File: config.mk
export PLATFORM = asap7
export DESIGN_NAME = count_cycle_gen
export DESIGN_NICKNAME = d
export VERILOG_FILES = /design/src/rtl/count_cycle_gen.sv
export SDC_FILE = /design/constraint.sdc
export NUM_CORES = 2
export LEC_CHECK = 0
export ABC_AREA = 1
export BUFFER_PORTS_ARGS = -buffer_cell BUFx2_ASAP7_75t_R
export CAP_MARGIN = 20
export CORE_ASPECT_RATIO = 0.9
export CORE_MARGIN = 1
export CORE_UTILIZATION = 46
export CORNER = TC
export CTS_BUF_LIST = BUFx4_ASAP7_75t_R
export DETAILED_ROUTE_END_ITERATION = 8
export GPL_TIMING_DRIVEN = 0
export SYNTH_ARGS = -nofsm -noshare
export SYNTH_HDL_FRONTEND = slang
export SYNTH_SLANG_ARGS = --single-unit
File: constraint.sdc
# times in ps, capacitances in fF
create_clock -name clk -period 470 [get_ports clk]
set_clock_uncertainty 15 [all_clocks]
set_input_delay 94 -clock clk [delete_from_list [all_inputs] [get_ports clk]]
set_output_delay 94 -clock clk [all_outputs]
set_load 10 [all_outputs]
File: src/rtl/count_cycle_gen.sv
// Tags each accepted AXI-Stream sample with its index inside a cnt_limit-defined cycle
// and a final-sample flag, then queues {tlast, count, data} in an output FIFO.
module count_cycle_gen #(
    parameter int DATA_WIDTH      = 32,
    parameter int CNT_WIDTH       = 16,
    parameter int FIFO_ADDR_WIDTH = 5,
    parameter int AF_THRESH       = 16,
    parameter int ONE_SHOT        = 0
) (
    input  logic                  clk,
    input  logic                  sync_reset,
    input  logic                  s_axis_tvalid,
    input  logic [DATA_WIDTH-1:0] s_axis_tdata,
    output logic                  s_axis_tready,
    input  logic [CNT_WIDTH-1:0]  cnt_limit,
    input  logic                  start_sig,
    output logic                  af,
    output logic                  m_axis_tvalid,
    output logic [DATA_WIDTH-1:0] m_axis_tdata,
    output logic [CNT_WIDTH-1:0]  m_axis_count,
    output logic                  m_axis_tlast,
    input  logic                  m_axis_tready
);

    localparam int OCC_W = FIFO_ADDR_WIDTH + 1;
    localparam int ENT_W = DATA_WIDTH + CNT_WIDTH + 1;
    localparam int DEPTH = 2 ** FIFO_ADDR_WIDTH;
    localparam logic [OCC_W:0]           DEPTH_P  = {2'b01, {FIFO_ADDR_WIDTH{1'b0}}};
    localparam logic [OCC_W-1:0]         AF_P     = OCC_W'(AF_THRESH);
    localparam logic [OCC_W-1:0]         OCC_ONE  = {{(OCC_W-1){1'b0}}, 1'b1};
    localparam logic [FIFO_ADDR_WIDTH-1:0] PTR_ONE = {{(FIFO_ADDR_WIDTH-1){1'b0}}, 1'b1};
    localparam logic [CNT_WIDTH-1:0]     CNT_ONE  = {{(CNT_WIDTH-1){1'b0}}, 1'b1};
    localparam bit                       ONE_SHOT_EN = (ONE_SHOT != 32'sd0);

    typedef enum logic [1:0] {
        ST_STARTUP = 2'd0,
        ST_RUN     = 2'd1,
        ST_HALT    = 2'd2
    } state_t;

    state_t                     state_r, state_next_s;
    logic [CNT_WIDTH-1:0]       prev_cnt_r, lim_r, cnt_s, lim_eff_s;
    logic                       zero_s, gate_s, last_s, take_s, tready_s, space_ok_s;
    logic [OCC_W:0]             pending_s;
    logic                       s1_valid_r, s2_valid_r;
    logic [ENT_W-1:0]           s1_ent_r, s2_ent_r, rd_ent_s;
    logic [ENT_W-1:0]           mem_r [DEPTH];
    logic [FIFO_ADDR_WIDTH-1:0] wr_ptr_r, rd_ptr_r;
    logic [OCC_W-1:0]           occ_r, occ_next_s;
    logic                       af_r, tvalid_r, push_s, pop_s;

    // In-flight pipeline entries count against capacity so the FIFO can never overflow.
    assign pending_s  = {1'b0, occ_r} + {{OCC_W{1'b0}}, s1_valid_r} + {{OCC_W{1'b0}}, s2_valid_r};
    assign space_ok_s = (pending_s < DEPTH_P);

    // Acceptance gating, count assignment, final-sample flag and next state
    always_comb begin
        zero_s = 1'b1;
        gate_s = 1'b0;
        case (state_r)
            ST_STARTUP: begin zero_s = 1'b1; gate_s = 1'b1; end
            ST_RUN:     begin zero_s = start_sig | (prev_cnt_r == lim_r); gate_s = 1'b1; end
            ST_HALT:    begin zero_s = 1'b1; gate_s = start_sig; end
            default:    begin zero_s = 1'b1; gate_s = 1'b1; end
        endcase
        tready_s = gate_s & space_ok_s & ~sync_reset;
        take_s   = s_axis_tvalid & tready_s;
        // A count-0 sample opens a new cycle and samples the limit it will run against.
        if (zero_s) begin
            cnt_s     = '0;
            lim_eff_s = cnt_limit;
        end else begin
            cnt_s     = prev_cnt_r + CNT_ONE;
            lim_eff_s = lim_r;
        end
        last_s = (cnt_s == lim_eff_s);
        if (take_s) begin
            if (ONE_SHOT_EN && last_s) begin
                state_next_s = ST_HALT;
            end else begin
                state_next_s = ST_RUN;
            end
        end else begin
            state_next_s = state_r;
        end
    end

    // State, last issued count and the limit held for the current cycle
    always_ff @(posedge clk) begin
        if (sync_reset) begin
            state_r    <= ST_STARTUP;
            prev_cnt_r <= '0;
            lim_r      <= '0;
        end else begin
            state_r <= state_next_s;
            if (take_s) begin
                prev_cnt_r <= cnt_s;
                lim_r      <= lim_eff_s;
            end
        end
    end

    // Two-stage delay line carrying tagged samples toward the FIFO
    always_ff @(posedge clk) begin
        if (sync_reset) begin
            s1_valid_r <= 1'b0;
            s2_valid_r <= 1'b0;
            s1_ent_r   <= '0;
            s2_ent_r   <= '0;
        end else begin
            s1_valid_r <= take_s;
            s2_valid_r <= s1_valid_r;
            s1_ent_r   <= {last_s, cnt_s, s_axis_tdata};
            s2_ent_r   <= s1_ent_r;
        end
    end

    assign push_s = s2_valid_r;
    assign pop_s  = tvalid_r & m_axis_tready;

    // Occupancy after this cycle's push/pop
    always_comb begin
        occ_next_s = occ_r;
        case ({push_s, pop_s})
            2'b10:   occ_next_s = occ_r + OCC_ONE;
            2'b01:   occ_next_s = occ_r - OCC_ONE;
            default: occ_next_s = occ_r;
        endcase
    end

    // FIFO pointers, occupancy, output valid and almost-full flag
    always_ff @(posedge clk) begin
        if (sync_reset) begin
            wr_ptr_r <= '0;
            rd_ptr_r <= '0;
            occ_r    <= '0;
            tvalid_r <= 1'b0;
            af_r     <= 1'b0;
        end else begin
            if (push_s) begin
                wr_ptr_r <= wr_ptr_r + PTR_ONE;
            end
            if (pop_s) begin
                rd_ptr_r <= rd_ptr_r + PTR_ONE;
            end
            occ_r    <= occ_next_s;
            tvalid_r <= (occ_next_s != '0);
            af_r     <= (occ_next_s >= AF_P);
        end
    end

    // FIFO storage write port
    always_ff @(posedge clk) begin
        if (push_s && !sync_reset) begin
            mem_r[wr_ptr_r] <= s2_ent_r;
        end
    end

    assign rd_ent_s      = mem_r[rd_ptr_r];
    assign s_axis_tready = tready_s;
    assign af            = af_r;
    assign m_axis_tvalid = tvalid_r;
    assign m_axis_tdata  = rd_ent_s[DATA_WIDTH-1:0];
    assign m_axis_count  = rd_ent_s[DATA_WIDTH +: CNT_WIDTH];
    assign m_axis_tlast  = rd_ent_s[ENT_W-1];

endmodule

======== Word level (Yosys, flattened, before mapping) ========
Memory sizes are Yosys's and may differ from the RTL's. A register that Yosys moved wholly into a read port is not among the register bits.
Index checks and enable logic that the tools add are counted.
W data, S select, Z words.
word-level totals
  latch bits .............................. 0
  bits of input ports ..................... 53
  register bits ........................... 151
  bits in read-only memories .............. 0
  RAM bits ................................ 1,568
  memories kept ........................... 1
  output and inout bits ................... 52
  word-level logic and storage cells ...... 42
memory list
  memory  depth  bits a word  read ports  clocked after Yosys merged registers in  write ports  line  source
  mem_r   32     49           1           1                                        1            47    logic [ENT_W-1:0] mem_r [DEPTH];
cells by class
  add/sub/neg operators ................... 7
  $lt $le $gt $ge ......................... 2
  eq/ne operators ......................... 4
  reduce and logical (&&, ||, !) cells .... 3
  divide/modulo/power cells ............... 0
  shift operators ......................... 0
  multiply operators ...................... 0
  muxes and demuxes ....................... 8
  bitwise logic cells ..................... 5
operator list
  kind                     number
  $eq A16 B16 Y1           2
  $mux W16                 2
  $add A16 B1 Y16 const B  1
  $pmux W6 S2              1
  $add A5 B1 Y5 const B    2
  $mux W5                  2
  $add A6 B1 Y7            1
  $add A7 B1 Y7            1
  $lt A7 B6 Y1 const B     1
  $add A6 B1 Y6 const B    1
  $ge A6 B5 Y1 const B     1
  $reduce_bool A6 Y1       1
  $sub A6 B1 Y6 const B    1
  $and A1 B1 Y1            3
  $mux W1                  3
  $eq A2 B1 Y1 const B     1
  $eq A2 B2 Y1 const B     1
  $logic_and A1 B1 Y1      1
  $logic_not A1 Y1         1
  $not A1 Y1               1
  $or A1 B1 Y1             1

======== Depth between registers and ports, before layout ========
Gate-level depths: netlist of the first run.
  depth after elaboration ................. 5
  depth in mapped cells ................... 15
  gate-level depth less buffers ........... 14

======== Worst setup path before layout of the first run ========
OpenSTA, ideal clock, no wires.
  path kind ............................... reg-to-output
  start ................................... register with a tool-made name
  end ..................................... output m_axis_tdata[12]
  buffers on the path ..................... 4
  cell stages (with the launch flop) ...... 12
  arrival ................................. 326.4 ps
  required time ........................... 361.0 ps
  slack ................................... 34.6 ps
  cell sequence ........................... DFFHQNx1 > BUFx3 > INVx2 > BUFx3 > BUFx2 > BUFx2 > AO21x1 > AO21x1 > AND3x1 > OR3x1 > OAI21x1 > AO21x1
RTL lines
  element        line  source
  end, declared  19    output logic [DATA_WIDTH-1:0] m_axis_tdata,

==> results of run 1 <==
-- repair_timing --
action,CTS,global route
setup buffers,2,14
gates resized for setup,504,139
cloned,1,5
hold buffers,188,11
endpoints found under the hold margin,70,12
pin swaps,14,28
endpoints found under the setup margin,50,50
-- cell families (layout without fill, tap and decap cells) --
logic type | Yosys count | after routing | share of synthesized area, %
flip-flops | 1724 | 1724 | 43.95
adder cells (fa/ha/maj) | 2 | 2 | 0.02932
XOR/XNOR | 52 | 52 | 0.7381
buffers and inverters | 995 | 1793 | 6.025
AO/OA/AOI/OAI | 3586 | 3586 | 31.53
AND/OR/NAND/NOR | 2308 | 2308 | 17.73
-- per-layer routing --
layer | vias to the layer above | track usage, % | share of wire, % | wire length, um
M7 | - | 0 | 0.020 | 9
M4 | 981 | 10.67 | 17 | 7928
M5 | 29 | 4.892 | 4.0 | 1810
M3 | 8723 | 35.28 | 43 | 19670
M6 | 2 | 0 | 0.064 | 29
M2 | 52460 | 45.04 | 35 | 16210
M1 | 30420 | - | - | -
-- final cells by class --
type | count | share of cell area [%]
buffer | 841 | 5.907
clock buffer | 446 | 3.652
clock inverter | 29 | 0.1380
inverter | 153 | 0.5591
multi-input combinational | 5948 | 45.95
sequential | 1724 | 40.33
tap | 524 | 1.226
timing repair buffer | 323 | 2.234
timing repair inverter | 1 | 0.007018
-- sequential cells by signal, summed over array words and instances (netlist names), named ones only --
name,cells
s2_ent_r,49
mem_r,1568
push_s,1
m_axis_tvalid,1
state_r,1
lim_r,16
af,1
prev_cnt_r,16
occ_r,6
wr_ptr_r,5
s1_ent_r,49
s1_valid_r,1
rd_ptr_r,5
-- path summary, 6_finish.rpt --
check / slack (ps) / depth (start not counted) / to / startpoint
worst max-delay path: -193 / 9 / m_axis_count[4] / register
worst min-delay path: 12 / 6 / lim_r[10]$_SDFFE_PP0P_ / cnt_limit[10]
worst max register to register: 41 / 8 / mem_r[4][31]$_DFFE_PP_ / push_s$_SDFF_PP0_
worst min register to register: 30 / 1 / s2_ent_r[36]$_SDFF_PP0_ / s1_ent_r[36]$_SDFF_PP0_
-- cells in the final DEF (no fill, tap or decap), drive strengths merged, types with 66 or more instances in the layout --
| cell | netlist | layout |
|---|---|---|
| AND3 | 66 | 66 |
| AO21 | 675 | 675 |
| AOI21 | 124 | 124 |
| BUF | 842 | 1610 |
| DFFHQN | 1724 | 1724 |
| INV | 153 | 183 |
| NAND2 | 1708 | 1708 |
| NOR2 | 200 | 200 |
| OA21 | 2681 | 2681 |
| OR3 | 266 | 266 |
-- stage by stage --
step / hold WS, ps / power [mW] / setup WS (ps) / cells
floorplan: 33.86 / 6.870 / 34.65 / 8667
global placement: 34.19 / 7.617 / -129.0 / 9294
detailed placement: 34.35 / 7.624 / -129.5 / 9294
CTS: 0.2107 / 10.99 / -196.1 / 9960
global route: 0.1439 / 11.34 / -206.6 / 9989
finish: 12.27 / 11.19 / -193.2 / 9989
-- power by group through the flow --
stage | registers, mW | logic, mW | clock network, mW
6_report | 4.65 | 3.21 | 3.33
5_1_grt | 4.65 | 3.24 | 3.45
4_1_cts | 4.65 | 3.05 | 3.29
3_5_place_dp | 4.80 | 2.82 | 0
3_3_place_gp | 4.80 | 2.82 | 0
2_1_floorplan | 4.79 | 2.08 | 0
-- critical path: stages, from the launching register on --
cell and delay (ps):
DFFHQNx1 66, BUFx6f 33, BUFx2 43, BUFx4f 44
BUFx3 45, OA21x2 32, OAI21x1 12, AO32x1 42
AO21x2 34, BUFx6f 27
==> impl_metrics.csv, run 1 <==
group,metric,value,unit
route,routed_via_density,9.272,
critical_path,start_kind,"register",
logic_synthesis,syn-cell-area,1144,um2
grt,grt_pass1_vias,74439,
layout,area_growth,8.984,%
critical_path,path_class,"reg -> out",
logic_synthesis,synthFlopType,"DFFHQNx1",
die,placementRows,174,
place,hpwl,33.56,mm
die,ioPinCount,105,
logic_synthesis,yosysSeqAreaShare,43.95,%
place,io_buffers,103,
critical_path,path_max_fanout,10,
critical_path,arrival,554,ps
sta,setup_viol,49,
logic_synthesis,synthCells,8667,
critical_path,endpoint_kind,"primary output",
sta,timing.final.crit_period,663.2,ps
sta,fmax,1.508,GHz
die,fp.dieArea,2690,um2
grt,gr-usage-all-layers,19.38,%
sta,rsz0062_at_grt,"true",
grt,grt_pass1_wl,58.68,mm
die,fp.coreArea,2466,um2
layout,multi_input_comb_area,572.7,um2
sta,worst_slew_pin_slew,129.8,ps
power,comb_power_share,28.7,%
flow_run,cap_viol_max_count,0,
hold_path,holdCritPathClass,"in -> reg",
power,sw_frac_of_total,31.54,%
sta,setup_ws,-193.2,ps
grt,grt-ovfl-total,0,
power,max-vdd-ir-drop,3954,uV
power,pwr-share-seq,41.5,%
layout,n_antenna_cell,0,
layout,fill_cells,12706,
route,vias,92615,
layout,ff_latch_area,502.7,um2
critical_path,crit_required,361,ps
logic_synthesis,synth_top_area_cell,"DFFHQNx1",
logic_synthesis,synth_top_area_share,43.95,%
sta,drv_slew,0,
route,drtIter0Drc,1610,
sta,finalCritPeriodShare,141.1,%
clock_network,cts_buffers,309,
logic_synthesis,synthTopCellsByArea,"DFFHQNx1 44%, OA21x2 24%, NAND2x1 13%",
clock_network,htreeDepth,5,
logic_synthesis,synth_common_cells,"2681 x OA21x2, 1724 x DFFHQNx1, 1705 x NAND2x1",
power,power.share.clock,29.8,%
route,wire_per_inst,4.571,um
clock_network,root_buffer,"BUFx4",
route,drt_first_pass_iters,5,
power,powerDensity,8980,nW/um2
clock_network,clockBufferDepth,4,
power,p_switching,3.530,mW
place,place_area,1167,um2
clock_network,clk_latency,157,ps
clock_network,clk_pin_slew_worst_paths,19,ps
place,globalplace.congestion,0.6849,
logic_synthesis,synthMostInstantiatedCell,"OA21x2",
outcome,violations,"setup timing",
die,die_w,54.56,um
route,routed_wirelength,45.66,mm
power,p_int,7.662,mW
layout,fin_nets,9355,
grt,grt_max_degree,12,
clock_network,cts_tree,"done",
logic_synthesis,synth_nets,8721,
layout,drive_gt1_share,47.59,%
sta,fin_setup_tns,-8954,ps
layout,fin_area,1247,um2
logic_synthesis,syn_area_per_cell,0.1320,um2
route,ant_nets,0,
die,initial_core_util,46.38,%
logic_synthesis,ys_seq_elements,1724,
logic_synthesis,synthArstFlopShare,0,%
power,power_leakage,1382,nW
outcome,outcome,"finished with violations",
die,die_height,49.31,um
logic_synthesis,ys_types,36,
sta,slew_headroom,59.43,%
sta,hold_viol_final,0,
route,drc_errors,0,
logic_synthesis,synth_warnings,1,
layout,fin_util,50.55,%
clock_network,cts.sinks,1724,
No activity file was read; power rests on OpenSTA's default activity.
==> run 2: changes to the inputs <==
CORE_ASPECT_RATIO = not set   (was 0.9)
==> impl_metrics.csv, run 2 (synthesis results as in run 1) <==
group,metric,value,unit
outcome,outcome,"finished with violations",
outcome,violations,"setup timing",
place,hpwl,33.18,mm
sta,setup_ws,-202.8,ps
route,drt_first_pass_iters,5,
grt,grt_pass1_vias,76069,
route,routed_wirelength,47.65,mm
critical_path,cp-endpoint,"m_axis_count[3]",
place,io_buffers,103,
layout,layout_commonest_cell,"OA21x2",
clock_network,cts_tree,"done",
critical_path,rr_endpoint,"mem_r[10][46]$_DFFE_PP_",
route,wire_per_inst,4.754,um
sta,setup_viol,49,
grt,grt-ovfl-total,0,
clock_network,clockBufferDepth,4,
grt,grt_max_degree,17,
die,die_height,51.86,um
critical_path,crit_required,361,ps
route,drc_errors,0,
sta,worst_slew_pin_slew,156.7,ps
layout,fin_util,50.86,%
die,ioPinCount,105,
die,placementRows,184,
route,routed_via_density,9.292,
route,ant_nets,0,
layout,drive_gt1_share,48.23,%
place,pre_cts_ws,-122.8,ps
layout,finalNonFillerCells,10023,
place,dp.cells,9231,
layout,largest_registers,"mem_r: 1568 flops, s1_ent_r: 49 flops, s2_ent_r: 49 flops",
grt,gr-usage-all-layers,20.42,%
die,die_w,51.86,um
sta,hold_viol_final,0,
flow_run,cap_viol_max_count,0,
layout,multi_input_comb_area,573.1,um2
clock_network,cts_buffers,329,
sta,rsz0062_at_grt,"true",
critical_path,path_class,"reg -> out",
critical_path,endpoint_kind,"primary output",
layout,n_antenna_cell,0,
die,fp.dieArea,2690,um2
layout,fin_area,1258,um2
sta,timing.final.crit_period,672.8,ps
die,initial_core_util,46.24,%
clock_network,clk_pin_slew_worst_paths,18,ps
layout,ff_latch_area,502.7,um2
die,fp.coreArea,2473,um2
layout,fin_nets,9415,
layout,fill_cells,12813,
layout,top_register,"mem_r",
route,drtIter0Drc,1742,
route,vias,93131,
grt,grt_pass1_wl,60.76,mm
clock_network,cts.sinks,1724,
sta,finalCritPeriodShare,143.1,%
place,place_area,1165,um2
sta,fmax,1.486,GHz
place,globalplace.congestion,0.6892,
power,power_leakage,1404,nW
critical_path,start_kind,"register",
clock_network,clk_latency,163,ps
critical_path,r2r_cells,8,
layout,most-common-layout-cells,"2681 x OA21x2, 1723 x DFFHQNx1, 1704 x NAND2x1",
clock_network,root_buffer,"BUFx4",
critical_path,reg2reg_from,"push_s$_SDFF_PP0_",
critical_path,r2r_setup_slack,2,ps
critical_path,path_max_fanout,10,
power,max-vdd-ir-drop,4111,uV
hold_path,holdCritPathClass,"in -> reg",
clock_network,htreeDepth,5,
sta,drv_slew,0,
critical_path,arrival,564,ps
layout,largest_reg_flops,1568,
power,powerDensity,9168,nW/um2
layout,area_growth,9.980,%
sta,slew_headroom,51.04,%
hold_path,holdPathStages,9,
## run 2: cell types whose count changed in the layout (fill, tap and decap cells not counted), moves of 8 or more
cell     change
INVx2       +20
BUFx2       +12
BUFx6f       +8
BUFx4       +37
BUFx3        -9
BUFx12f     +22
## run 2: how the worst min path moves through the flow
stage / slack [ps] / endpoint / start
after floorplan: 34 / s2_ent_r[0]$_SDFF_PP0_ / s1_ent_r[0]$_SDFF_PP0_
after global placement: 34 / s2_ent_r[0]$_SDFF_PP0_ / s1_ent_r[0]$_SDFF_PP0_
after detailed placement: 34 / s2_ent_r[15]$_SDFF_PP0_ / s1_ent_r[15]$_SDFF_PP0_
after CTS: 0.02 / s1_ent_r[48]$_SDFF_PP0_ / cnt_limit[14]
after global routing: 0.3 / s1_ent_r[17]$_SDFF_PP0_ / s_axis_tdata[17]
final: 17 / s1_ent_r[48]$_SDFF_PP0_ / cnt_limit[14]
## run 2: what timing repair did
item,CTS,global route
pin swaps,22,25
hold endpoints to repair,90,0
setup endpoints to repair,50,50
cloned,7,8
gates resized for setup,631,118
setup buffers,4,15
hold buffers,226,0
## run 2: final cells by class
class	instances	area share [%]
plain buffers	842	6.113
clock buffers	481	3.903
clock inverters	51	0.2457
inverters	153	0.5552
multi-input cells	5948	45.56
flip-flops and latches	1724	39.97
well taps	461	1.069
repair buffers	363	2.585
## run 2: per-layer routing
layer | up-vias | GRT usage, % | wire length [um] | share of wire (%)
M7 | - | 0.5165 | 155 | 0.33
M3 | 8820 | 38.38 | 21090 | 44
M2 | 52114 | 41.80 | 15300 | 32
M4 | 1471 | 12.77 | 8280 | 17
M5 | 120 | 7.232 | 2608 | 5.5
M6 | 29 | 0.7596 | 221 | 0.46
M1 | 30577 | - | - | -
## run 2: metrics by stage
stage                     TNS (ps)  hold WS (ps)  total power [mW]
final                        -9283         17.28             11.53
after global routing        -10262        0.3219             11.67
after CTS                    -9542       0.02086             11.31
after detailed placement     -5405         34.08             7.652
after global placement       -5340         33.88             7.649
after floorplan                  0         33.86             6.870
## run 2: critical path, cell delays in order (launching register included)
cell and delay [ps]:
DFFHQNx1 73, BUFx6f 34, BUFx2 46, BUFx3 47
AO21x1 29, OA21x2 29, AOI211x1 30, OA21x2 37
AO21x1 29, BUFx6f 26
## run 2: where the power goes
| group | internal [mW] | switching, mW | leakage (nW) |
|---|---|---|---|
| combinational | 1.49 | 1.86 | 975 |
| clock | 1.84 | 1.70 | 60.2 |
| sequential | 4.55 | 0.0976 | 368 |
==> run 3: changes to the inputs <==
ABC_CLOCK_PERIOD_IN_PS = 470   (was not set)
PLACE_DENSITY_LB_ADDON = 0.1   (was not set)
==> impl_metrics.csv, run 3 (synthesis results as in run 1) <==
group,metric,value,unit
layout,fill_cells,12885,
route,wire_per_inst,4.773,um
power,p_int,7.832,mW
outcome,violations,"setup timing",
hold_path,holdCritPathClass,"in -> reg",
layout,largest_reg_flops,1568,
critical_path,path_max_fanout,10,
layout,layout_commonest_cell,"OA21x2",
layout,largest_registers,"mem_r: 1568 flops, s1_ent_r: 49 flops, s2_ent_r: 49 flops",
route,drt_first_pass_iters,7,
power,power.share.clock,30.9,%
layout,most-common-layout-cells,"2681 x OA21x2, 1723 x DFFHQNx1, 1705 x NAND2x1",
place,hpwl,33.24,mm
layout,ff_latch_area,502.7,um2
sta,hold_ws,13.76,ps
clock_network,htreeDepth,5,
power,sw_frac_of_total,31.74,%
clock_network,cts_tree,"done",
sta,slew_headroom,53.89,%
power,powerDensity,9161,nW/um2
clock_network,clk_pin_slew_worst_paths,19,ps
power,max-vdd-ir-drop,3244,uV
layout,drive_gt1_share,48.12,%
critical_path,critical_path.max_stage_delay,71,ps
route,drtIter0Drc,1762,
layout,finalNonFillerCells,10012,
die,die_height,51.86,um
power,pwr-share-seq,40.5,%
critical_path,path_class,"reg -> out",
sta,finalCritPeriodShare,145.9,%
place,dp.cells,9231,
layout,top_register,"mem_r",
layout,multi_input_comb_area,572.8,um2
grt,grt-ovfl-total,0,
grt,grt_pass1_vias,75367,
clock_network,clk_latency,164,ps
route,routed_wirelength,47.79,mm
die,fp.dieArea,2690,um2
clock_network,clockBufferDepth,4,
flow_run,cap_viol_max_count,0,
power,power.total,11.48,mW
critical_path,path_cells,"BUFx6f -> INVx8 -> BUFx12f -> BUFx6f -> BUFx12f -> AO21x1 -> AO21x1 -> AND3x4 -> AOI211x1 -> OA21x2 -> AO21x1 -> BUFx6f",
clock_network,cts_buffers,328,
sta,timing.final.crit_period,685.6,ps
layout,fin_util,50.65,%
grt,grt_max_degree,17,
sta,drv_slew,0,
layout,n_antenna_cell,0,
die,ioPinCount,105,
route,vias,93515,
power,p_switching,3.642,mW
power,comb_power_share,28.6,%
critical_path,crit_buf_inv,6,
sta,worst_slew_pin_slew,147.6,ps
route,routed_via_density,9.340,
power,power_leakage,1391,nW
sta,setup_viol,49,
grt,gr-usage-all-layers,20.51,%
sta,hold_viol_final,0,
die,die_w,51.86,um
clock_network,cts.sinks,1724,
critical_path,endpoint_kind,"primary output",
sta,rsz0062_at_grt,"true",
layout,area_growth,9.527,%
critical_path,cp_top_family,"buffers and inverters",
critical_path,start_kind,"register",
die,fp.coreArea,2473,um2
place,globalplace.congestion,0.6851,
critical_path,cpMaxStageDelayCell,"DFFHQNx1",
sta,setup_ws,-215.6,ps
sta,fmax,1.459,GHz
grt,grt_pass1_wl,60.94,mm
place,io_buffers,103,
layout,fin_nets,9400,
critical_path,arrival,577,ps
route,ant_nets,0,
die,initial_core_util,46.24,%
outcome,outcome,"finished with violations",
die,placementRows,184,
clock_network,root_buffer,"BUFx4",
critical_path,crit_required,361,ps
route,drc_errors,0,
[run 3: cell count changes in the layout (fill, tap and decap cells not counted), sizes merged]
cell / before / now
INV: 204 / 205
BUF: 1686 / 1674
[run 3: worst register-to-register path: stages (launching register included)]
cell      delay, ps
DFFHQNx2         66
BUFx3            23
NOR2x1           16
AND3x1           19
BUFx2            36
NAND2x1          92
BUFx2            73
BUFx2            63
OA21x2           41
[run 3: final timing paths]
check                                        startpoint                       to  slack [ps]  depth (start not counted)
worst max-delay path                           register          m_axis_count[3]        -216                         12
worst min-delay path                         sync_reset      occ_r[5]$_SDFF_PP0_          14                          6
worst max register to register        push_s$_SDFF_PP0_  mem_r[10][45]$_DFFE_PP_          12                          8
worst min register to register  s1_ent_r[47]$_SDFF_PP0_  s2_ent_r[47]$_SDFF_PP0_          27                          1
[run 3: power groups by stage]
stage | registers, mW | logic [mW] | clock network (mW)
after floorplan | 4.79 | 2.08 | 0
after global placement | 4.80 | 2.85 | 0
after detailed placement | 4.80 | 2.85 | 0
after CTS | 4.65 | 3.14 | 3.50
after global routing | 4.65 | 3.30 | 3.67
final | 4.65 | 3.28 | 3.54
[run 3: metrics by stage]
step	area (um2)	setup TNS (ps)	setup slack, ps
after floorplan	1144	0	34.65
after global placement	1165	-5242	-128.8
after detailed placement	1165	-5479	-131.3
after CTS	1248	-9697	-202.6
after global routing	1253	-10494	-224.2
final	1253	-9683	-215.6
[run 3: final cells by class]
class                           count  share of cell area (%)
Buffer                            842                   5.950
Clock buffer                      483                   3.935
Clock inverter                     52                  0.2479
Inverter                          153                  0.5610
Multi-Input combinational cell   5948                   45.73
Sequential cell                  1724                   40.13
Tap cell                          461                   1.073
Timing Repair Buffer              349                   2.374
[run 3: timing repair]
| item | in CTS | in global routing |
|---|---|---|
| pin swaps | 31 | 20 |
| resized for setup | 565 | 88 |
| setup buffers | 3 | 9 |
| endpoints found under the setup margin | 50 | 50 |
| hold endpoints to repair | 90 | 0 |
| cloned | 6 | 3 |
| hold buffers | 225 | 0 |
[run 3: layer usage]
| metal | wire length (um) | GRT usage [%] | vias to the layer above |
|---|---|---|---|
| M1 | - | - | 30552 |
| M3 | 21500 | 39.50 | 8850 |
| M5 | 2445 | 6.381 | 121 |
| M7 | 84 | 0.3272 | - |
| M4 | 8051 | 12.02 | 1543 |
| M6 | 244 | 0.7711 | 18 |
| M2 | 15460 | 42.46 | 52431 |
